This design was run with modified .lib files in place of the original ASAP7 PDK's. Gate delays, capacitances and power were changed (see the excerpt below), so these are not the results of the original ASAP7. The PDK's .lef, .gds and wire RC files are unchanged.

--- config.mk ---
export PLATFORM = asap7
export DESIGN_NAME = mic1_mem_sequencer
export DESIGN_NICKNAME = d
export VERILOG_FILES = /design/src/rtl/mic1_mem_sequencer.sv
export SDC_FILE = /design/constraint.sdc
export NUM_CORES = 1
export LEC_CHECK = 0
export ABC_AREA = 1
export BC_NLDM_LIB_FILES = /design/modified/asap7sc7p5t_AO_RVT_FF_nldm_211120.lib /design/modified/asap7sc7p5t_INVBUF_RVT_FF_nldm_220122.lib /design/modified/asap7sc7p5t_OA_RVT_FF_nldm_211120.lib /design/modified/asap7sc7p5t_SIMPLE_RVT_FF_nldm_211120.lib /design/modified/asap7sc7p5t_SEQ_RVT_FF_nldm_220123.lib
export BUFFER_PORTS_ARGS = -buffer_cell BUFx3_ASAP7_75t_R
export CAP_MARGIN = 20
export CELL_PAD_IN_SITES_DETAIL_PLACEMENT = 1
export CELL_PAD_IN_SITES_GLOBAL_PLACEMENT = 1
export CORE_MARGIN = 1
export CORE_UTILIZATION = 50
export CORNER = BC
export DETAILED_ROUTE_END_ITERATION = 8
export PLACE_DENSITY_LB_ADDON = 0.1
export SETUP_SLACK_MARGIN = 20.0
export SLEW_MARGIN = 25
export SYNTH_ARGS = -nofsm -noshare
export SYNTH_HDL_FRONTEND = slang
export SYNTH_SLANG_ARGS = --single-unit
--- constraint.sdc ---
# times in ps, capacitances in fF
create_clock -name clk -period 560 [get_ports clk]
set_input_delay 56 -clock clk [delete_from_list [all_inputs] [get_ports clk]]
set_output_delay 56 -clock clk [all_outputs]
set_load 5 [all_outputs]
--- src/rtl/mic1_mem_sequencer.sv ---
// Serialises MIC-1 word (MAR/MDR) and byte-fetch (PC/MBR) requests onto an
// 8-bit pin bus as 4 address beats followed by write or read data beats.
module mic1_mem_sequencer (
  input  logic        clk,
  input  logic        rst_n,
  input  logic        ena,
  input  logic        rd,
  input  logic        wr,
  input  logic [31:0] mar,
  input  logic [31:0] mdr_wdata,
  input  logic        fetch,
  input  logic [31:0] pc,
  output logic [31:0] mdr_rdata,
  output logic        mdr_valid,
  output logic        wr_done,
  output logic [7:0]  mbr,
  output logic        mbr_valid,
  output logic        busy,
  output logic        ovf,
  output logic [7:0]  bus_out,
  input  logic [7:0]  bus_in,
  output logic [1:0]  bus_cmd,
  input  logic        bus_rdy
);

  typedef enum logic [2:0] {
    ST_IDLE  = 3'd0,
    ST_ADDR  = 3'd1,
    ST_WDATA = 3'd2,
    ST_RDATA = 3'd3,
    ST_DONE  = 3'd4
  } state_t;

  typedef enum logic [1:0] {
    OP_RD    = 2'd0,
    OP_WR    = 2'd1,
    OP_FETCH = 2'd2
  } op_t;

  state_t      state_r;
  op_t         op_r;
  logic [1:0]  cnt_r;
  logic        wpend_r;
  logic        wop_wr_r;
  logic [31:0] wmar_r;
  logic [31:0] wdata_r;
  logic        fpend_r;
  logic [31:0] fpc_r;
  logic [31:0] addr_r;
  logic [23:0] shadow_r;
  logic [31:0] mdr_rdata_r;
  logic [7:0]  mbr_r;
  logic        ovf_r;

  logic        word_req_s;
  logic        fetch_req_s;
  logic        word_active_s;
  logic        fetch_active_s;
  logic [1:0]  cmd_s;
  logic        beat_s;

  assign word_req_s     = ena & (rd | wr);
  assign fetch_req_s    = ena & fetch;
  assign word_active_s  = (state_r != ST_IDLE) && (op_r != OP_FETCH);
  assign fetch_active_s = (state_r != ST_IDLE) && (op_r == OP_FETCH);

  // Beat type from the current phase; ena low blanks the bus for that cycle.
  always_comb begin
    cmd_s = 2'b00;
    case (state_r)
      ST_ADDR:  cmd_s = 2'b01;
      ST_WDATA: cmd_s = 2'b10;
      ST_RDATA: cmd_s = 2'b11;
      default:  cmd_s = 2'b00;
    endcase
    if (ena) begin
      bus_cmd = cmd_s;
    end else begin
      bus_cmd = 2'b00;
    end
  end

  // Drive the addressed byte of the address or write data, LSB first.
  always_comb begin
    bus_out = 8'h00;
    if (bus_cmd == 2'b01) begin
      bus_out = addr_r[{cnt_r, 3'b000} +: 8];
    end else if (bus_cmd == 2'b10) begin
      bus_out = wdata_r[{cnt_r, 3'b000} +: 8];
    end else begin
      bus_out = 8'h00;
    end
  end

  assign beat_s    = (bus_cmd != 2'b00) & bus_rdy;
  assign mdr_valid = ena && (state_r == ST_DONE) && (op_r == OP_RD);
  assign wr_done   = ena && (state_r == ST_DONE) && (op_r == OP_WR);
  assign mbr_valid = ena && (state_r == ST_DONE) && (op_r == OP_FETCH);
  assign busy      = (state_r != ST_IDLE) | wpend_r | fpend_r;
  assign mdr_rdata = mdr_rdata_r;
  assign mbr       = mbr_r;
  assign ovf       = ovf_r;

  // Request capture, arbitration and beat sequencing.
  always_ff @(posedge clk or negedge rst_n) begin
    if (!rst_n) begin
      state_r     <= ST_IDLE;
      op_r        <= OP_RD;
      cnt_r       <= 2'd0;
      wpend_r     <= 1'b0;
      wop_wr_r    <= 1'b0;
      wmar_r      <= 32'h0;
      wdata_r     <= 32'h0;
      fpend_r     <= 1'b0;
      fpc_r       <= 32'h0;
      addr_r      <= 32'h0;
      shadow_r    <= 24'h0;
      mdr_rdata_r <= 32'h0;
      mbr_r       <= 8'h00;
      ovf_r       <= 1'b0;
    end else if (ena) begin
      // A port's data registers are only rewritten when its request is accepted,
      // and acceptance is impossible while that port is pending or in flight.
      if (word_req_s) begin
        if (wpend_r || word_active_s) begin
          ovf_r <= 1'b1;
        end else begin
          wpend_r  <= 1'b1;
          wop_wr_r <= wr;
          wmar_r   <= mar;
          if (wr) begin
            wdata_r <= mdr_wdata;
          end
        end
      end
      if (fetch_req_s) begin
        if (fpend_r || fetch_active_s) begin
          ovf_r <= 1'b1;
        end else begin
          fpend_r <= 1'b1;
          fpc_r   <= pc;
        end
      end

      case (state_r)
        ST_IDLE: begin
          if (wpend_r) begin
            wpend_r <= 1'b0;
            op_r    <= wop_wr_r ? OP_WR : OP_RD;
            addr_r  <= {wmar_r[29:0], 2'b00};
            cnt_r   <= 2'd0;
            state_r <= ST_ADDR;
          end else if (fpend_r) begin
            fpend_r <= 1'b0;
            op_r    <= OP_FETCH;
            addr_r  <= fpc_r;
            cnt_r   <= 2'd0;
            state_r <= ST_ADDR;
          end
        end
        ST_ADDR: begin
          if (beat_s) begin
            cnt_r <= cnt_r + 2'd1;
            if (cnt_r == 2'd3) begin
              state_r <= (op_r == OP_WR) ? ST_WDATA : ST_RDATA;
            end
          end
        end
        ST_WDATA: begin
          if (beat_s) begin
            cnt_r <= cnt_r + 2'd1;
            if (cnt_r == 2'd3) begin
              state_r <= ST_DONE;
            end
          end
        end
        ST_RDATA: begin
          if (beat_s) begin
            if (op_r == OP_FETCH) begin
              mbr_r   <= bus_in;
              cnt_r   <= 2'd0;
              state_r <= ST_DONE;
            end else begin
              cnt_r <= cnt_r + 2'd1;
              case (cnt_r)
                2'd0:    shadow_r[7:0]   <= bus_in;
                2'd1:    shadow_r[15:8]  <= bus_in;
                2'd2:    shadow_r[23:16] <= bus_in;
                default: begin
                  mdr_rdata_r <= {bus_in, shadow_r};
                  state_r     <= ST_DONE;
                end
              endcase
            end
          end
        end
        ST_DONE: begin
          state_r <= ST_IDLE;
        end
        default: begin
          state_r <= ST_IDLE;
        end
      endcase
    end
  end

endmodule

--- asap7_excerpts/config.mk ---
# From asap7/config.mk (excerpt)
# A value set with ?= is a default, which the design's own settings replace.
export DONT_USE_CELLS          = *x1p*_ASAP7* *xp*_ASAP7*
export DONT_USE_CELLS          += SDF* ICG*
export MIN_ROUTING_LAYER       ?= M2
export MIN_CLK_ROUTING_LAYER   ?= M4
export MAX_ROUTING_LAYER       ?= M7
--- asap7_excerpts/tech.lef ---
# From asap7/lef/asap7_tech_1x_201209.lef (excerpt)
LAYER M1
  TYPE ROUTING ;
  DIRECTION VERTICAL ;
  PITCH 0.036 ;
  WIDTH 0.018 ;
END M1
LAYER M2
  TYPE ROUTING ;
  DIRECTION HORIZONTAL ;
  WIDTH 0.018 ;
  PITCH 0.045 0.036 ;
END M2
LAYER M3
  TYPE ROUTING ;
  DIRECTION VERTICAL ;
  PITCH 0.036 ;
  WIDTH 0.018 ;
END M3
LAYER M4
  TYPE ROUTING ;
  DIRECTION HORIZONTAL ;
  PITCH 0.048 ;
  WIDTH 0.024 ;
END M4
LAYER M5
  TYPE ROUTING ;
  DIRECTION VERTICAL ;
  PITCH 0.048 ;
  WIDTH 0.024 ;
END M5
LAYER M6
  TYPE ROUTING ;
  DIRECTION HORIZONTAL ;
  PITCH 0.064 ;
  WIDTH 0.032 ;
END M6
LAYER M7
  TYPE ROUTING ;
  DIRECTION VERTICAL ;
  PITCH 0.064 ;
  WIDTH 0.032 ;
  TYPE ROUTING ;
  DIRECTION VERTICAL ;
END M7
# From asap7/lef/asap7sc7p5t_28_R_1x_220121a.lef (excerpt)
SITE asap7sc7p5t
  CLASS CORE ;
  SIZE 0.054 BY 0.270 ;
END asap7sc7p5t
--- asap7_excerpts/setRC.tcl ---
# From asap7/setRC.tcl (excerpt)
# kohm/um and fF/um, for estimates until the routed wires are extracted.
set_layer_rc -layer M2 -resistance 4.62311E-02 -capacitance 1.84542E-01
set_layer_rc -layer M3 -resistance 3.63251E-02 -capacitance 1.53955E-01
set_layer_rc -layer M4 -resistance 2.03083E-02 -capacitance 1.89434E-01
set_layer_rc -layer M5 -resistance 1.93005E-02 -capacitance 1.71593E-01
set_layer_rc -layer M6 -resistance 1.18619E-02 -capacitance 1.76146E-01
set_layer_rc -layer M7 -resistance 1.25311E-02 -capacitance 1.47030E-01
set_wire_rc -signal -resistance 3.23151E-02 -capacitance 1.73323E-01
set_wire_rc -clock -resistance 5.13971E-02 -capacitance 1.44549E-01
--- asap7_excerpts/modified/cells.lib ---
/* modified .lib (not the original values) */
/* An excerpt, not the whole library; the values are the modified ones that the flow read. It holds,
   for a selection of cell families, the type with the most total area after synthesis of the first
   run. It also covers part of the worst setup path after synthesis of the first run. Some of that
   path's arcs have their delay table, with only the index points near the path's slews and loads.
   Where several tables fit an arc's edges, the slowest sets its delay; tables that set no delay on
   this path are left out. The other tables are samples, cut to their first index points. All files
   have the units and conditions of the first. Everything else is left out. */
/* /design/modified/asap7sc7p5t_AO_RVT_FF_nldm_211120.lib (modified) */
library (asap7sc7p5t_AO_RVT_FF_nldm_211120) {
  delay_model : table_lookup;
  capacitive_load_unit (1,ff);
  leakage_power_unit : "1pW";
  time_unit : "1ps";
  voltage_unit : "1V";
  input_threshold_pct_fall : 50;
  input_threshold_pct_rise : 50;
  nom_voltage : 0.77;
  output_threshold_pct_fall : 50;
  output_threshold_pct_rise : 50;
  slew_lower_threshold_pct_fall : 10;
  slew_lower_threshold_pct_rise : 10;
  slew_upper_threshold_pct_fall : 90;
  slew_upper_threshold_pct_rise : 90;
  lu_table_template (delay_template_7x7_x1) {
    variable_1 : input_net_transition;
    variable_2 : total_output_net_capacitance;
  }
  cell (AOI21x1_ASAP7_75t_R) {
    area : 0.11664;
    leakage_power () {
      value : 52.5152;
    }
    pin (Y) {
      direction : output;
      function : "(!A1 * !B) + (!A2 * !B)";
      timing () {
        related_pin : "A1";
        timing_sense : negative_unate;
        timing_type : combinational;
        cell_rise (delay_template_7x7_x1) {
          index_1 ("5, 10, 20");
          index_2 ("0.36, 0.72, 1.44");
          values ( \
            "8.77317, 10.2964, 13.1988", \
            "10.1553, 11.8487, 14.8013", \
            "12.0462, 13.9961, 17.4773" \
          );
        }
      }
    }
    pin (A1) {
      direction : input;
      capacitance : 1.32658;
    }
    pin (A2) {
      direction : input;
      capacitance : 1.16605;
    }
    pin (B) {
      direction : input;
      capacitance : 1.32853;
    }
  }
}
/* /design/modified/asap7sc7p5t_INVBUF_RVT_FF_nldm_220122.lib (modified) */
library (asap7sc7p5t_INVBUF_RVT_FF_nldm_211120) {
  lu_table_template (delay_template_7x7_x1) {
    variable_1 : input_net_transition;
    variable_2 : total_output_net_capacitance;
  }
  cell (BUFx2_ASAP7_75t_R) {
    area : 0.0729;
    leakage_power () {
      value : 38.2706;
    }
    pin (Y) {
      direction : output;
      function : "A";
      timing () {
        related_pin : "A";
        timing_sense : positive_unate;
        timing_type : combinational;
        cell_rise (delay_template_7x7_x1) {
          index_1 ("5, 10, 20");
          index_2 ("1.44, 2.88");
          values ( \
            "9.88141, 11.6623", \
            "11.0687, 12.8451", \
            "13.1729, 14.9382" \
          );
        }
      }
    }
    pin (A) {
      direction : input;
      capacitance : 0.438552;
    }
  }
  cell (INVx1_ASAP7_75t_R) {
    area : 0.04374;
    leakage_power () {
      value : 27.0714;
    }
    pin (Y) {
      direction : output;
      function : "!A";
      timing () {
        related_pin : "A";
        timing_sense : negative_unate;
        timing_type : combinational;
        cell_rise (delay_template_7x7_x1) {
          index_1 ("40, 80");
          index_2 ("2.88, 5.76, 11.52");
          values ( \
            "22.0839, 31.5269, 47.2571", \
            "29.7268, 42.4394, 61.4843" \
          );
        }
      }
    }
    pin (A) {
      direction : input;
      capacitance : 0.499113;
    }
  }
}
/* /design/modified/asap7sc7p5t_OA_RVT_FF_nldm_211120.lib (modified) */
library (asap7sc7p5t_OA_RVT_FF_nldm_211120) {
  lu_table_template (delay_template_7x7_x1) {
    variable_1 : input_net_transition;
    variable_2 : total_output_net_capacitance;
  }
  power_lut_template (power_template_7x7_x1) {
    variable_1 : input_transition_time;
    variable_2 : total_output_net_capacitance;
  }
  cell (OAI21x1_ASAP7_75t_R) {
    area : 0.11664;
    leakage_power () {
      value : 71.4282;
    }
    pin (Y) {
      direction : output;
      function : "(!A1 * !A2) + (!B)";
      timing () {
        related_pin : "B";
        timing_sense : negative_unate;
        timing_type : combinational;
        when : "(!A1 * A2)";
        cell_fall (delay_template_7x7_x1) {
          index_1 ("40, 80, 160");
          index_2 ("0.72, 1.44");
          values ( \
            "10.0473, 12.2892", \
            "12.6125, 15.4133", \
            "15.8335, 19.6009" \
          );
        }
      }
      internal_power () {
        related_pin : "B";
        when : "(!A1 * A2)";
        rise_power (power_template_7x7_x1) {
          index_1 ("5, 10, 20");
          index_2 ("0.72, 1.44");
          values ( \
            "0.407981, 0.41587", \
            "0.39853, 0.40329", \
            "0.398643, 0.402255" \
          );
        }
      }
    }
    pin (A1) {
      direction : input;
      capacitance : 1.30117;
    }
    pin (A2) {
      direction : input;
      capacitance : 1.13287;
    }
    pin (B) {
      direction : input;
      capacitance : 1.44783;
    }
  }
}
/* /design/modified/asap7sc7p5t_SIMPLE_RVT_FF_nldm_211120.lib (modified) */
library (asap7sc7p5t_SIMPLE_RVT_FF_nldm_250407) {
  lu_table_template (delay_template_7x7) {
    variable_1 : input_net_transition;
    variable_2 : total_output_net_capacitance;
  }
  power_lut_template (power_template_7x7) {
    variable_1 : input_transition_time;
    variable_2 : total_output_net_capacitance;
  }
  cell (NAND2x1_ASAP7_75t_R) {
    area : 0.08748;
    cell_leakage_power : 32.8603;
    leakage_power () {
      value : 32.8603;
    }
    pin (Y) {
      direction : output;
      function : "(!A) + (!B)";
      timing () {
        related_pin : "A";
        timing_sense : negative_unate;
        timing_type : combinational;
        cell_fall (delay_template_7x7) {
          index_1 ("20, 40, 80");
          index_2 ("1.44, 2.88");
          values ( \
            "7.45075, 10.0985", \
            "8.88521, 12.0762", \
            "10.3477, 14.5748" \
          );
        }
      }
      internal_power () {
        related_pin : "B";
        rise_power (power_template_7x7) {
          index_1 ("5, 10");
          index_2 ("0.72, 1.44, 2.88");
          values ( \
            "0.248632, 0.271836, 0.293066", \
            "0.226767, 0.246899, 0.270314" \
          );
        }
      }
    }
    pin (A) {
      direction : input;
      capacitance : 0.744496;
    }
    pin (B) {
      direction : input;
      capacitance : 0.745579;
    }
  }
  cell (NOR2x1_ASAP7_75t_R) {
    area : 0.08748;
    cell_leakage_power : 34.4047;
    leakage_power () {
      value : 34.4047;
    }
    pin (Y) {
      direction : output;
      function : "(!A * !B)";
      timing () {
        related_pin : "B";
        timing_sense : negative_unate;
        timing_type : combinational;
        cell_rise (delay_template_7x7) {
          index_1 ("10, 20");
          index_2 ("11.52, 23.04");
          values ( \
            "36.8843, 67.5027", \
            "40.2008, 70.8531" \
          );
        }
      }
    }
    pin (A) {
      direction : input;
      capacitance : 0.784397;
    }
    pin (B) {
      direction : input;
      capacitance : 0.795017;
    }
  }
  cell (OR4x1_ASAP7_75t_R) {
    area : 0.10206;
    cell_leakage_power : 66.2414;
    leakage_power () {
      value : 66.2414;
    }
    pin (Y) {
      direction : output;
      function : "(A) + (B) + (C) + (D)";
      timing () {
        related_pin : "A";
        timing_sense : positive_unate;
        timing_type : combinational;
        cell_rise (delay_template_7x7) {
          index_1 ("5, 10");
          index_2 ("0.72, 1.44");
          values ( \
            "9.56564, 11.5407", \
            "10.9324, 12.9098" \
          );
        }
      }
    }
    pin (A) {
      direction : input;
      capacitance : 0.551821;
    }
    pin (B) {
      direction : input;
      capacitance : 0.515462;
    }
    pin (C) {
      direction : input;
      capacitance : 0.514361;
    }
    pin (D) {
      direction : input;
      capacitance : 0.529572;
    }
  }
  cell (TIEHIx1_ASAP7_75t_R) {
    area : 0.04374;
    cell_leakage_power : 0.735119;
    leakage_power () {
      value : 0.735119;
    }
    pin (H) {
      direction : output;
      function : "1";
    }
  }
}
/* /design/modified/asap7sc7p5t_SEQ_RVT_FF_nldm_220123.lib (modified) */
library (asap7sc7p5t_SEQ_RVT_FF_nldm_220123) {
  lu_table_template (delay_template_7x7) {
    variable_1 : input_net_transition;
    variable_2 : total_output_net_capacitance;
  }
  power_lut_template (passive_power_template_7x1) {
    variable_1 : input_transition_time;
  }
  cell (DFFASRHQNx1_ASAP7_75t_R) {
    area : 0.37908;
    leakage_power () {
      value : 158.257;
    }
    pin (QN) {
      direction : output;
      function : "IQN";
      timing () {
        related_pin : "CLK";
        timing_sense : non_unate;
        timing_type : rising_edge;
        cell_fall (delay_template_7x7) {
          index_1 ("5, 10, 20");
          index_2 ("2.88, 5.76");
          values ( \
            "64.9917, 78.382", \
            "67.1294, 80.5156", \
            "71.0277, 84.4147" \
          );
        }
      }
    }
    pin (CLK) {
      direction : input;
      capacitance : 0.367301;
      internal_power () {
        when : "(!D * !RESETN * !SETN * !QN)";
        rise_power (passive_power_template_7x1) {
          index_1 ("5, 10, 20");
          values ( \
            "0.50175, 0.49449, 0.487458" \
          );
        }
      }
    }
    pin (D) {
      direction : input;
      capacitance : 0.455103;
    }
    pin (RESETN) {
      direction : input;
      capacitance : 0.586124;
    }
    pin (SETN) {
      direction : input;
      capacitance : 0.850056;
    }
    ff (IQN,IQNN) {
      clear : "!SETN";
      clocked_on : "CLK";
      next_state : "!D";
      preset : "!RESETN";
    }
  }
}
The following results are with the modified .lib, not the original.
== Word level (Yosys, flattened, before mapping) ==
Cells that the tools add are included.

* Logic and storage cells: 116
* Register bits after elaboration: 201

* Multiplexer cells: 39
* Eq/ne operators: 20
* Add/sub/neg operators: 1
* Bitwise operators: 10
* Shifts and indexed selects: 2
* Reduce and logical (&&, ||, !) cells: 28

{| class="wikitable"
|+ Operator list
! operator !! count
|-
| $mux 32 || 2
|-
| $shiftx 32x6->8 || 2
|-
| $mux 3 || 9
|-
| $reduce_and 5->1 || 5
|-
| $mux 2 || 8
|-
| $mux 8 || 2
|-
| $mux 1 || 15
|-
| $ne 2x2->1 const B || 6
|-
| $pmux 2 s3 || 2
|-
| $pmux 3 s4 || 1
|-
| $reduce_and 3->1 || 3
|-
| $eq 2x2->1 const B || 4
|-
| $reduce_and 4->1 || 2
|-
| $reduce_and 8->1 || 1
|-
| $eq 2x1->1 const B || 3
|-
| $eq 3x2->1 const B || 2
|-
| $logic_and 1x1->1 || 6
|-
| $ne 3x3->1 const B || 2
|-
| $reduce_bool 3->1 || 2
|-
| $logic_not 2->1 || 2
|-
| $not 1->1 || 4
|-
| $reduce_bool 2->1 || 2
|-
| $and 1x1->1 || 3
|-
| $eq 3x1->1 const B || 1
|-
| 8 further kinds || 11
|}

== Logic depth before layout (Yosys ltp) ==
Gate-level depths: netlist of the first run.

* Depth after elaboration: 8
* Gate-level depth with buffers: 11
* Depth with buffers taken out: 10

== Worst setup path after synthesis of the first run ==
No wires, ideal clock.

* Path type: register to output
* Start point: register state_r[0]
* End point: output port bus_out[0]
* Data required time: 504.0 ps
* Setup slack: 338.1 ps
* Stages on the path, launching flop included: 6
* Arrival time: 165.9 ps
* Cell sequence: DFFASRHQNx1 INVx1 NAND2x1 NOR2x1 OAI21x1 NAND2x1

* Cells in the longest elaborated chain, start to end: 6
* Elaborated cells between the ends (all ways): 9
* Those cells by class: eq/ne (5); mux (4)

{| class="wikitable"
|+ RTL lines
! item !! line !! source
|-
| from (decl) || 40 || <nowiki>state_t state_r;</nowiki>
|-
| from (signal assigned) || 165 || <nowiki>state_r <= (op_r == OP_WR) ? ST_WDATA : ST_RDATA;</nowiki>
|-
| $eq 3x2->1 / $eq 3x1->1 (equally long branches) || 70 || <nowiki>case (state_r)</nowiki>
|-
| $pmux 2 s3 (*) || 70 ||
|-
| $mux 2 (*) || 76 || <nowiki>if (ena) begin</nowiki>
|-
| $eq 2x2->1 || 88 || <nowiki>end else if (bus_cmd == 2'b10) begin</nowiki>
|-
| $mux 8 || 88 ||
|-
| $mux 8 (*) || 86 || <nowiki>if (bus_cmd == 2'b01) begin</nowiki>
|-
| to (decl) || 20 || <nowiki>output logic [7:0] bus_out,</nowiki>
|}

Every way passes the cells marked *; elsewhere a longest branch is shown, timed or not.

== Worst setup path in the final report of the first run ==
* Start point: register state_r[0]
* End point: register wdata_r[25]

* Cells in the longest elaborated chain, start to end: 5

{| class="wikitable"
|+ RTL lines
! item !! line !! source
|-
| $reduce_bool 3->1 || 64 || <nowiki>assign word_active_s = (state_r != ST_IDLE) && (op_r != OP_FETCH);</nowiki>
|-
| $logic_and 1x1->1 || 64 ||
|-
| $logic_or 1x1->1 || 125 || <nowiki>if (wpend_r || word_active_s) begin</nowiki>
|-
| $not 1->1 (no line) || -- ||
|-
| $reduce_and 4->1 (no line) || -- ||
|-
| to (signal assigned) || 132 || <nowiki>wdata_r <= mdr_wdata;</nowiki>
|-
| to (decl) || 46 || <nowiki>logic [31:0] wdata_r;</nowiki>
|}

No other way between the ends.
A chain may end at the register's enable or synchronous reset.

== Cells and area after synthesis of the first run, for the excerpt's cell types ==
{| class="wikitable"
|+ Instances and area
! cell type !! count !! area (um2)
|-
| DFFASRHQNx1 || 201 || 76.195
|-
| NAND2x1 || 326 || 28.518
|-
| OAI21x1 || 95 || 11.081
|-
| INVx1 || 248 || 10.848
|-
| NOR2x1 || 43 || 3.762
|-
| AOI21x1 || 30 || 3.499
|-
| BUFx2 || 36 || 2.624
|-
| OR4x1 || 1 || 0.102
|-
| TIEHIx1 || 1 || 0.044
|-
| types not in the excerpt (14) || 208 || 29.131
|-
| all cells || 1,189 || 165.804
|}

== Worst setup path after synthesis of the first run, arc by arc ==
No wires, ideal clock.

* Path type: register to output
* Launch clock arrival: 0.0 ps

{| class="wikitable"
|+ Arcs
! cell type !! timing arc !! transitions !! slew at the input (ps) !! output load (fF) !! arc delay (ps)
|-
| DFFASRHQNx1 || CLK->QN || rise->fall || 0.0 || 3.61 || 66.2
|-
| INVx1 || A->Y || fall->rise || 42.1 || 3.02 || 22.9
|-
| NAND2x1 || A->Y || rise->fall || 28.6 || 2.04 || 9.3
|-
| NOR2x1 || B->Y || fall->rise || 11.5 || 11.58 || 37.5
|-
| OAI21x1 || B->Y || rise->fall || 72.2 || 0.72 || 12.1
|-
| NAND2x1 || A->Y || fall->rise || 15.2 || 5.00 || 17.8
|}

* Arrival time: 165.9 ps
* Data required time: 504.0 ps
* Setup slack: 338.1 ps

The following results are with the modified .lib, not the original.
==> metrics.md, run 1 <==
| Metric | Value |
|---|---|
| M3 WL post-DR | `1630 um` |
| Starting Density | `50.5%` |
| Drt pass-1 iters | `3` |
| Share of layout cells above drive strength 1 | `19.3%` |
| Initial drt markers | `149` |
| First-pass GRT wire length | `5020 um` |
| Core area | `328 um2` |
| Rows | `67` |
| Setup TNS | `0 ps` |
| Peak Freq | `2900 MHz` |
| Worst Setup Path Type | `reg2reg` |
| Cell count of the worst reg-to-reg path | `10` |
| I/O pin cnt | `166` |
| RSZ-0062 raised after global routing | `no` |
| Diode count | `0` |
| Worst slew margin | `36.0%` |
| Dpl hpwl | `2230 um` |
| Vias in the first global route | `10.3k` |
| Yosys cell types | `23` |
| Routed Antenna Nets | `0` |
| Clock skew | `3.06 ps` |
| GP Congestion | `0.547` |
| Global Route Usage Sum | `9.41%` |
| Final net count | `1644` |
| Crit path launch | `state_r[0]$_DFFE_PN0P_` |
| Die area | `408 um2` |
| Register area share after synthesis | `46.0%` |
| Endpoints failing setup | `0` |
| Tmin final | `345 ps` |
| Pwr per Cell Area | `14400 nW/um2` |
| Least-Margin Pin Slew | `205 ps` |
| Die Width | `20.2 um` |
| Via Count | `10.3k` |
| Mean post-synth cell area | `0.139 um2` |
| Filler Cell Count | `2479` |
| Max Cap Viol | `0` |
| Synth cell count leaders | `NAND2x1, INVx1, DFFASRHQNx1, OAI21x1, NAND3x1` |
| Critical R2R Capture | `wdata_r[25]$_DFFE_PN0P_` |
| Startpoint Class | `flop` |
| WL M4 | `207 um` |
| Vias/cell | `6.11` |
| Origin of the critical flop-to-flop path | `state_r[0]$_DFFE_PN0P_` |
| Fin. Hold Viols | `0` |
| Pre-CTS setup slack | `221 ps` |
| Area grow syn2layout | `18.1%` |
| Count leader, synth | `NAND2x1` |
| DIE HEIGHT | `20.2 um` |
| Worst Path Max Fanout | `34` |
| Worst EP required | `604 ps` |
| CTS H-tree depth | `1` |
| Port Buf Inserts | `163` |
| Post-synth ARST share | `100%` |
| Largest cells by area after synthesis | `DFFASRHQNx1, NAND2x1, NAND3x1, OAI21x1, INVx1` |
| Residual DRC | `0` |
| Netlist Area Pre-Place | `166 um2` |
| Post-CTS Resized | `0` |
| TritonCTS Buffers | `27` |
| Final Cycle Share | `61.6%` |
| Total gr overflow | `0` |
| Final WL | `3110 um` |
| CTS sink cnt | `201` |
| Synth area leader | `DFFASRHQNx1` |
| Final worst slack | `215 ps` |
| Ys Warns | `1` |
| Maximum VDD drop | `4.70 mV` |
| WL per Instance | `1.85 um` |
| Clk slew on worst S/H paths | `9 ps` |
| CP arrival | `389 ps` |
| Final Max Slew Viols | `0` |
| Ys flop type | `DFFASRHQNx1` |
| R2R setup slack | `215 ps` |
| LEAKAGE | `55.7 nW` |
| Max Buffers Root-to-Sink | `3` |
| M2 wire length | `1120 um` |
| Yosys top cell area share | `46.0%` |
| Worst-Skew Late Latency | `51 ps` |
| Register bit total from synthesis | `201` |
| Largest net degree at the start of global routing | `102` |
| Status | `completed` |
| End point of the critical path | `wdata_r[25]$_DFFE_PN0P_` |
| Clock root cell | `BUFx4` |
| Min-Delay Path Class | `in2reg` |
| CP Capture Type | `flop` |
| CTS tree | `built` |
| Gate Count Post-Synth | `1189` |
==> per-stage QoR <==
step / power [mW] / util [%] / instances / hold WS, ps / area [um2]
floorplan: 2.17 / - / 1389 / 32.5 / 175
global placement: 2.32 / 57.2 / 1632 / 47.3 / 188
detailed placement: 2.33 / 57.3 / 1633 / 47.6 / 188
CTS: 2.82 / 59.3 / 1680 / 1.84 / 195
global route: 2.92 / 59.7 / 1684 / 0.577 / 196
finish: 2.82 / 59.7 / 1684 / 3.89 / 196
==> where the power goes <==
group / internal (mW) / switching (mW)
clock: 0.334 / 0.156
sequential: 1.15 / 0.132
combinational: 0.418 / 0.627
total: 1.90 / 0.916
==> cells in the final DEF, fill, tap and decap left out, types with 7 or more instances in the layout <==
cell type      n
NAND2x1      325
INVx1        248
DFFASRHQNx1  201
TIEHIx1      201
BUFx3        167
OAI21x1       95
NAND3x1       70
NOR2x1        43
NAND2x2       36
OAI22x1       35
OA21x2        32
AOI21x1       30
BUFx8         29
BUFx2         14
INVx2          7
==> registers in the layout (all words and copies together) (netlist names) <==
register,cells
addr_r,32
cnt_r,2
fpc_r,32
fpend_r,1
mbr,8
mdr_rdata,32
op_r,2
ovf,1
shadow_r,24
state_r,3
wdata_r,32
wmar_r,30
wop_wr_r,1
wpend_r,1
==> critical path, cell delays in order, from the launching register on <==
cell         delay, ps
DFFASRHQNx1         73
NAND2x1             24
INVx2               11
NAND2x1              9
NAND2x1             11
NAND2x1              8
INVx1                8
NAND2x1             60
INVx2               82
NAND2x1             18
NAND2x1              5
==> cell type report <==
cell class | count | area [um2] | area share (%)
clock inverter | 1 | 0.117 | 0.0596
sequential | 201 | 76.2 | 38.9
clock buffer | 45 | 6.49 | 3.31
inverter | 255 | 11.3 | 5.75
timing repair buffer | 174 | 16.2 | 8.26
multi-input combinational | 673 | 72.9 | 37.2
tap | 134 | 3.91 | 2.00
tie | 201 | 8.79 | 4.49
==> routing by layer <==
metal,vias to the layer above,part of all wire [%],GRT usage (%)
M2,5708,36,20.2
M5,0,4.8,2.76
M4,132,6.7,2.33
M6,0,0,0
M1,4057,-,-
M3,396,52,20.5
M7,-,0,0
==> what timing repair did <==
item / in CTS / in global routing
hold endpoints to repair: 33 / 1
setup buffers: 0 / 0
hold buffers: 1 / 1
==> how the worst min path moves through the flow <==
stage                    start                       to  slack (ps)  cells past startpoint
6_report         mdr_wdata[11]  wdata_r[11]$_DFFE_PN0P_           4                      3
4_1_cts                  rst_n   wdata_r[5]$_DFFE_PN0P_           2                      2
2_1_floorplan            rst_n    addr_r[0]$_DFFE_PN0P_          33                      0
5_1_grt          mdr_wdata[11]  wdata_r[11]$_DFFE_PN0P_         0.6                      3
3_5_place_dp             rst_n   wdata_r[5]$_DFFE_PN0P_          48                      1
3_3_place_gp   ovf$_DFFE_PN0P_          ovf$_DFFE_PN0P_          47                      1
==> logic make-up after synthesis <==
kind of cell	share of synthesized area [%]
buf+inv	10.1
other cells	0.0264
simple gates	30.0
compound gates	13.9
flops	46.0
Power figures use the tool's default switching activity.
==> inputs of run 2 (changes only) <==
--- a/config.mk
+++ b/config.mk
@@ -12,7 +12,7 @@
 export CELL_PAD_IN_SITES_DETAIL_PLACEMENT = 1
 export CELL_PAD_IN_SITES_GLOBAL_PLACEMENT = 1
 export CORE_MARGIN = 1
-export CORE_UTILIZATION = 50
+export CORE_UTILIZATION = 43
 export CORNER = BC
 export DETAILED_ROUTE_END_ITERATION = 8
 export PLACE_DENSITY_LB_ADDON = 0.1
==> constraint.sdc (replaced) <==
# times in ps, capacitances in fF
create_clock -name clk -period 300 [get_ports clk]
set_input_delay 30 -clock clk [delete_from_list [all_inputs] [get_ports clk]]
set_output_delay 30 -clock clk [all_outputs]
set_load 5 [all_outputs]
The following results are with the modified .lib, not the original.
==> run 2 against run 1 <==
  * Register-to-register slack worse by 160 ps
  * First-iteration DRC count is 48% higher
  * Global-route usage is 1.1 points higher
  * Utilization is 1.7 points lower
  * Sequential power is 87% higher
  * Clock skew is 0.48 ps higher
  * Sequential share of layout area is 4.4 points lower
  * Power is 96% higher
  * Setup slack worse by 180 ps
  * Non-clock buffer count is 331 higher
==> metrics.md, run 2 (same netlist as run 1, synthesis figures left out) <==
| Metric | Value |
|---|---|
| Startpoint Class | `flop` |
| Vias in the first global route | `12.1k (+17%)` |
| Final Instance Count excl. Fillers | `2030 (+21%)` |
| Area grow syn2layout | `33.3%` |
| Final Max Slew Viols | `0 (unchanged)` |
| Pre-CTS setup slack | `60.9 ps (-160 ps)` |
| Vias/cell | `5.99 (-2.0%)` |
| Placed Cells | `1660 (+1.7%)` |
| Final worst slack | `35.1 ps (-180 ps)` |
| GP Congestion | `0.564 (+3.1%)` |
| Post-route cell area | `221 um2 (+13%)` |
| Share of layout cells above drive strength 1 | `33.8% (+15 points)` |
| Peak Freq | `3770 MHz` |
| I/O pin cnt | `166 (unchanged)` |
| Final WL | `3980 um (+28%)` |
| Via Count | `12.2k (+18%)` |
| Drt pass-1 iters | `4 (+1)` |
| Post-layout util | `58.0% (-1.7 points)` |
| Clk slew on worst S/H paths | `8 ps (about the same)` |
| First-pass GRT wire length | `6270 um (+25%)` |
| Setup TNS | `0 ps (unchanged)` |
| Final Cycle Share | `88.3%` |
| Initial drt markers | `220 (+48%)` |
| CTS H-tree depth | `1 (unchanged)` |
| Worst-Skew Late Latency | `52 ps (about the same)` |
| Starting Density | `43.5% (-7.0 points)` |
| Area after DPL | `190 um2 (+1.0%)` |
| RSZ-0062 raised after global routing | `no` |
| WL M4 | `235 um (+14%)` |
| DIE HEIGHT | `21.6 um (+7.1%)` |
| Dpl hpwl | `2420 um (+8.4%)` |
| Most frequent cells in the layout | `NAND2x1, BUFx2, INVx1` |
| Pwr per Cell Area | `25000 nW/um2 (+74%)` |
| Cell count of the worst reg-to-reg path | `6 (-4)` |
| Worst Setup Path Type | `reg2out` |
| Core area | `381 um2 (+16%)` |
| Worst EP required | `270 ps (-334 ps)` |
| CP arrival | `235 ps (-154 ps)` |
| Least-Margin Pin Slew | `103 ps (-101 ps)` |
| Diode count | `0 (unchanged)` |
| Commonest non-fill, non-tap cell in the layout | `NAND2x1` |
| M2 wire length | `1450 um (+29%)` |
| Die Width | `21.6 um (+7.1%)` |
| Max Cap Viol | `0 (unchanged)` |
| Clock root cell | `BUFx4` |
| TritonCTS Buffers | `29 (+7.4%)` |
| Fin. Hold Viols | `0 (unchanged)` |
| Largest net degree at the start of global routing | `54 (-47%)` |
| Final net count | `1977 (+20%)` |
| Total gr overflow | `0 (unchanged)` |
| Port Buf Inserts | `163 (unchanged)` |
| Residual DRC | `0 (unchanged)` |
| Global Route Usage Sum | `10.5% (+1.1 points)` |
| Rows | `72 (+7.5%)` |
| WL per Instance | `1.96 um (+6.1%)` |
| LEAKAGE | `63.4 nW (+14%)` |
| CTS tree | `built` |
| Pwr Total | `5.52 mW (+96%)` |
| Clock skew | `3.54 ps (+0.476 ps)` |
| Die area | `468 um2 (+15%)` |
| Min-Delay Path Class | `in2reg` |
| WHS | `4.68 ps (+0.788 ps)` |
| Tmin final | `265 ps` |
| Worst slew margin | `67.7% (+32 points)` |
| Endpoints failing setup | `0 (unchanged)` |
| Filler Cell Count | `2890 (+17%)` |
| Maximum VDD drop | `6.37 mV (+36%)` |
| CP Capture Type | `primary output` |
| M3 WL post-DR | `2140 um (+31%)` |
| Max Buffers Root-to-Sink | `3 (unchanged)` |
| Routed Antenna Nets | `0 (unchanged)` |
| CTS sink cnt | `201 (unchanged)` |
| Status | `completed` |
| Worst Path Max Fanout | `8 (-76%)` |
| Hold path depth | `6 (+3)` |
[run 2: cell count changes in the layout (fill, tap and decap cells not counted), sizes merged]
| cell | delta |
|---|---|
| BUF | +336 |
[run 2: what timing repair did]
action,CTS,global route
hold endpoints to repair,212,1
setup buffers,0,9
pin swaps,0,2
hold buffers,309,1
gates resized for setup,2,0
endpoints found under the setup margin,8,8
[run 2: worst paths after layout]
| check | startpoint | to | slack (ps) |
|---|---|---|---|
| setup / recovery | state_r[0]$_DFFE_PN0P_ | bus_out[4] | 35 |
| min in group asynchronous | rst_n | wmar_r[12]$_DFFE_PN0P_ | 13 |
| hold reg to reg | fpc_r[0]$_DFFE_PN0P_ | addr_r[0]$_DFFE_PN0P_ | 48 |
| setup reg to reg | state_r[0]$_DFFE_PN0P_ | mdr_rdata[29]$_DFFE_PN0P_ | 59 |
| max in group asynchronous | rst_n | wmar_r[19]$_DFFE_PN0P_ | 234 |
| hold / removal | mdr_wdata[14] | wdata_r[14]$_DFFE_PN0P_ | 5 |
[run 2: report_power, final]
group	leakage, nW	internal [mW]	switching (mW)	total (mW)
combinational	42.3	0.892	1.25	2.14
clock	2.67	0.687	0.305	0.992
sequential	18.4	2.15	0.240	2.39
[run 2: cell type report]
cell class | instances | area (um2) | area share, %
timing repair buffer | 505 | 40.2 | 18.2
clock inverter | 1 | 0.0729 | 0.0330
clock buffer | 50 | 7.20 | 3.26
tap | 144 | 4.20 | 1.90
sequential | 201 | 76.2 | 34.5
inverter | 255 | 11.3 | 5.09
tie | 201 | 8.79 | 3.98
multi-input combinational | 673 | 73.1 | 33.1
[run 2: per-layer routing]
metal  global-route usage, %  vias up  share of wire, %
M7                         0        -                 0
M6                         0        0                 0
M5                      2.44        2               3.7
M4                      2.15      147               5.9
M3                      23.8      445                54
M2                      22.5     6842                36
M1                         -     4726                 -
[run 2: worst max-delay path: stages (launching register included)]
cell         delay, ps
DFFASRHQNx1         75
INVx1               27
NAND2x1             12
NOR2x2              24
OAI21x1             16
NAND2x1             10
BUFx3               13
==> inputs of run 3 (changes only) <==
--- a/config.mk
+++ b/config.mk
@@ -15,6 +15,7 @@
 export CORE_UTILIZATION = 43
 export CORNER = BC
 export DETAILED_ROUTE_END_ITERATION = 8
+export MAX_ROUTING_LAYER = M5
 export PLACE_DENSITY_LB_ADDON = 0.1
 export SETUP_SLACK_MARGIN = 20.0
 export SLEW_MARGIN = 25
The following results are with the modified .lib, not the original.
==> run 3 against run 2 <==
  * Die area unchanged
  * Cell count about the same
  * Wire length down 0.10%
  * Utilization down 0.065 points
  * Register-to-register slack worse by 6 ps
  * Sequential share of layout area about the same
  * Sequential power about the same
  * Setup slack worse by 0.91 ps
==> metrics.md, run 3 (same netlist as run 1, synthesis figures left out) <==
| Metric | Value |
|---|---|
| Status | `completed` |
| Final Cycle Share | `88.6% (+0.30 points)` |
| Pwr Total | `5.48 mW (-0.67%)` |
| Final Instance Count excl. Fillers | `2029 (-0.049%)` |
| Worst Setup Path Type | `reg2out` |
| Largest net degree at the start of global routing | `67 (+24%)` |
| Worst Path Max Fanout | `8 (unchanged)` |
| Initial drt markers | `193 (-12%)` |
| Area after DPL | `190 um2 (unchanged)` |
| Placed Cells | `1660 (unchanged)` |
| Rows | `72 (unchanged)` |
| Total gr overflow | `0 (unchanged)` |
| Commonest non-fill, non-tap cell in the layout | `BUFx2` |
| Area grow syn2layout | `33.1%` |
| Die area | `468 um2 (unchanged)` |
| Crit path launch | `state_r[0]$_DFFE_PN0P_` |
| Clock root cell | `BUFx4` |
| CTS sink cnt | `201 (unchanged)` |
| Residual DRC | `0 (unchanged)` |
| R2R setup slack | `53 ps (-6 ps)` |
| RSZ-0062 raised after global routing | `no` |
| Least-Margin Pin Slew | `161 ps (+57.7 ps)` |
| Cell count of the worst reg-to-reg path | `13 (+7)` |
| Clock skew | `3.24 ps (-0.300 ps)` |
| Clk slew on worst S/H paths | `8 ps (about the same)` |
| Vias/cell | `5.96 (-0.55%)` |
| End point of the critical path | `bus_out[4]` |
| WL per Instance | `1.96 um (about the same)` |
| Critical R2R Capture | `wdata_r[9]$_DFFE_PN0P_` |
| Tmin final | `266 ps (+0.905 ps)` |
| Worst EP required | `270 ps (about the same)` |
| Routed Antenna Nets | `0 (unchanged)` |
| Core area | `381 um2 (unchanged)` |
| Final net count | `1979 (+0.10%)` |
| Fin. Hold Viols | `0 (unchanged)` |
| GP Congestion | `0.613 (+8.7%)` |
| First-pass GRT wire length | `6300 um (+0.53%)` |
| Startpoint Class | `flop` |
| Die Width | `21.6 um (unchanged)` |
| Drt pass-1 iters | `4 (unchanged)` |
| Maximum VDD drop | `6.33 mV (-0.62%)` |
| TritonCTS Buffers | `28 (-3.4%)` |
| Global Route Usage Sum | `13.8% (+3.3 points)` |
| Worst-Skew Late Latency | `52 ps (about the same)` |
| Origin of the critical flop-to-flop path | `state_r[1]$_DFFE_PN0P_` |
| Port Buf Inserts | `163 (unchanged)` |
| Endpoints failing setup | `0 (unchanged)` |
| Peak Freq | `3760 MHz (-0.34%)` |
| I/O pin cnt | `166 (unchanged)` |
| Most frequent cells in the layout | `BUFx2, NAND2x1, INVx1` |
| Via Count | `12.1k (-0.60%)` |
| Max Buffers Root-to-Sink | `3 (unchanged)` |
| CP arrival | `236 ps (about the same)` |
| CP Capture Type | `primary output` |
| Diode count | `0 (unchanged)` |
| Pwr per Cell Area | `24800 nW/um2 (-0.56%)` |
| Post-route cell area | `221 um2 (-0.11%)` |
| Final Max Slew Viols | `0 (unchanged)` |
| DIE HEIGHT | `21.6 um (unchanged)` |
| Dpl hpwl | `2400 um (-0.82%)` |
| Min-Delay Path Class | `in2reg` |
| CTS tree | `built` |
| Max Cap Viol | `0 (unchanged)` |
| Starting Density | `43.5% (unchanged)` |
| Worst slew margin | `49.7% (-18 points)` |
| Share of layout cells above drive strength 1 | `33.8% (-0.035 points)` |
| Setup TNS | `0 ps (unchanged)` |
| LEAKAGE | `63.3 nW (-0.10%)` |
| Vias in the first global route | `12.0k (-0.12%)` |
| CTS H-tree depth | `1 (unchanged)` |
| Final WL | `3970 um (-0.10%)` |
==> run 3: critical path, stage by stage, from the launching register on <==
cell,delay [ps]
DFFASRHQNx1,75
INVx1,27
NAND2x1,12
NOR2x2,25
OAI21x1,16
NAND2x1,10
BUFx3,13
==> run 3: timing repair <==
item / CTS / global route
hold buffers: 316 / 0
setup endpoints to repair: 8 / 8
endpoints found under the hold margin: 213 / 0
setup buffers: 0 / 6
resized for setup: 2 / 0
pin swaps: 0 / 2
==> run 3: stage by stage <==
step                      hold WS [ps]  worst slack, ps  utilization [%]
after floorplan                   6.50              104                -
after global placement            32.9             64.2             49.9
after detailed placement          33.1             59.9             49.9
after CTS                       0.0918             21.0             57.7
after global routing             0.443             21.5             57.9
final                             3.99             34.2             57.9
==> run 3: layer usage <==
layer / vias to the layer above / routed length (um) / global-route usage (%)
M1: 4727 / - / -
M2: 6761 / 1460 / 22.6
M3: 452 / 2110 / 23.8
M4: 149 / 258 / 2.33
M5: 0 / 146 / 2.47
M6: 0 / 0 / -
M7: - / 0 / -
==> run 3: cell type report <==
class                      instances  area (um2)
multi-input combinational        673        73.1
tap                              144        4.20
sequential                       201        76.2
fill                            2868         160
clock buffer                      47        6.74
timing repair buffer             508        40.5
tie                              201        8.79
inverter                         255        11.3
==> run 3: worst min path at each step <==
stage / start / endpoint / slack [ps] / cells past startpoint
after floorplan: rst_n / addr_r[0]$_DFFE_PN0P_ / 7 / 0
final: fetch / ovf$_DFFE_PN0P_ / 4 / 6
after CTS: mdr_wdata[2] / wdata_r[2]$_DFFE_PN0P_ / 0.09 / 6
after detailed placement: mdr_wdata[14] / wdata_r[14]$_DFFE_PN0P_ / 33 / 3
after global routing: mdr_wdata[17] / wdata_r[17]$_DFFE_PN0P_ / 0.4 / 6
after global placement: mdr_wdata[14] / wdata_r[14]$_DFFE_PN0P_ / 33 / 3
==> run 3: power breakdown <==
part           total, mW  switching, mW  internal, mW
Sequential          2.39          0.241          2.15
Combinational       2.15           1.25         0.903
Clock              0.945          0.302         0.642
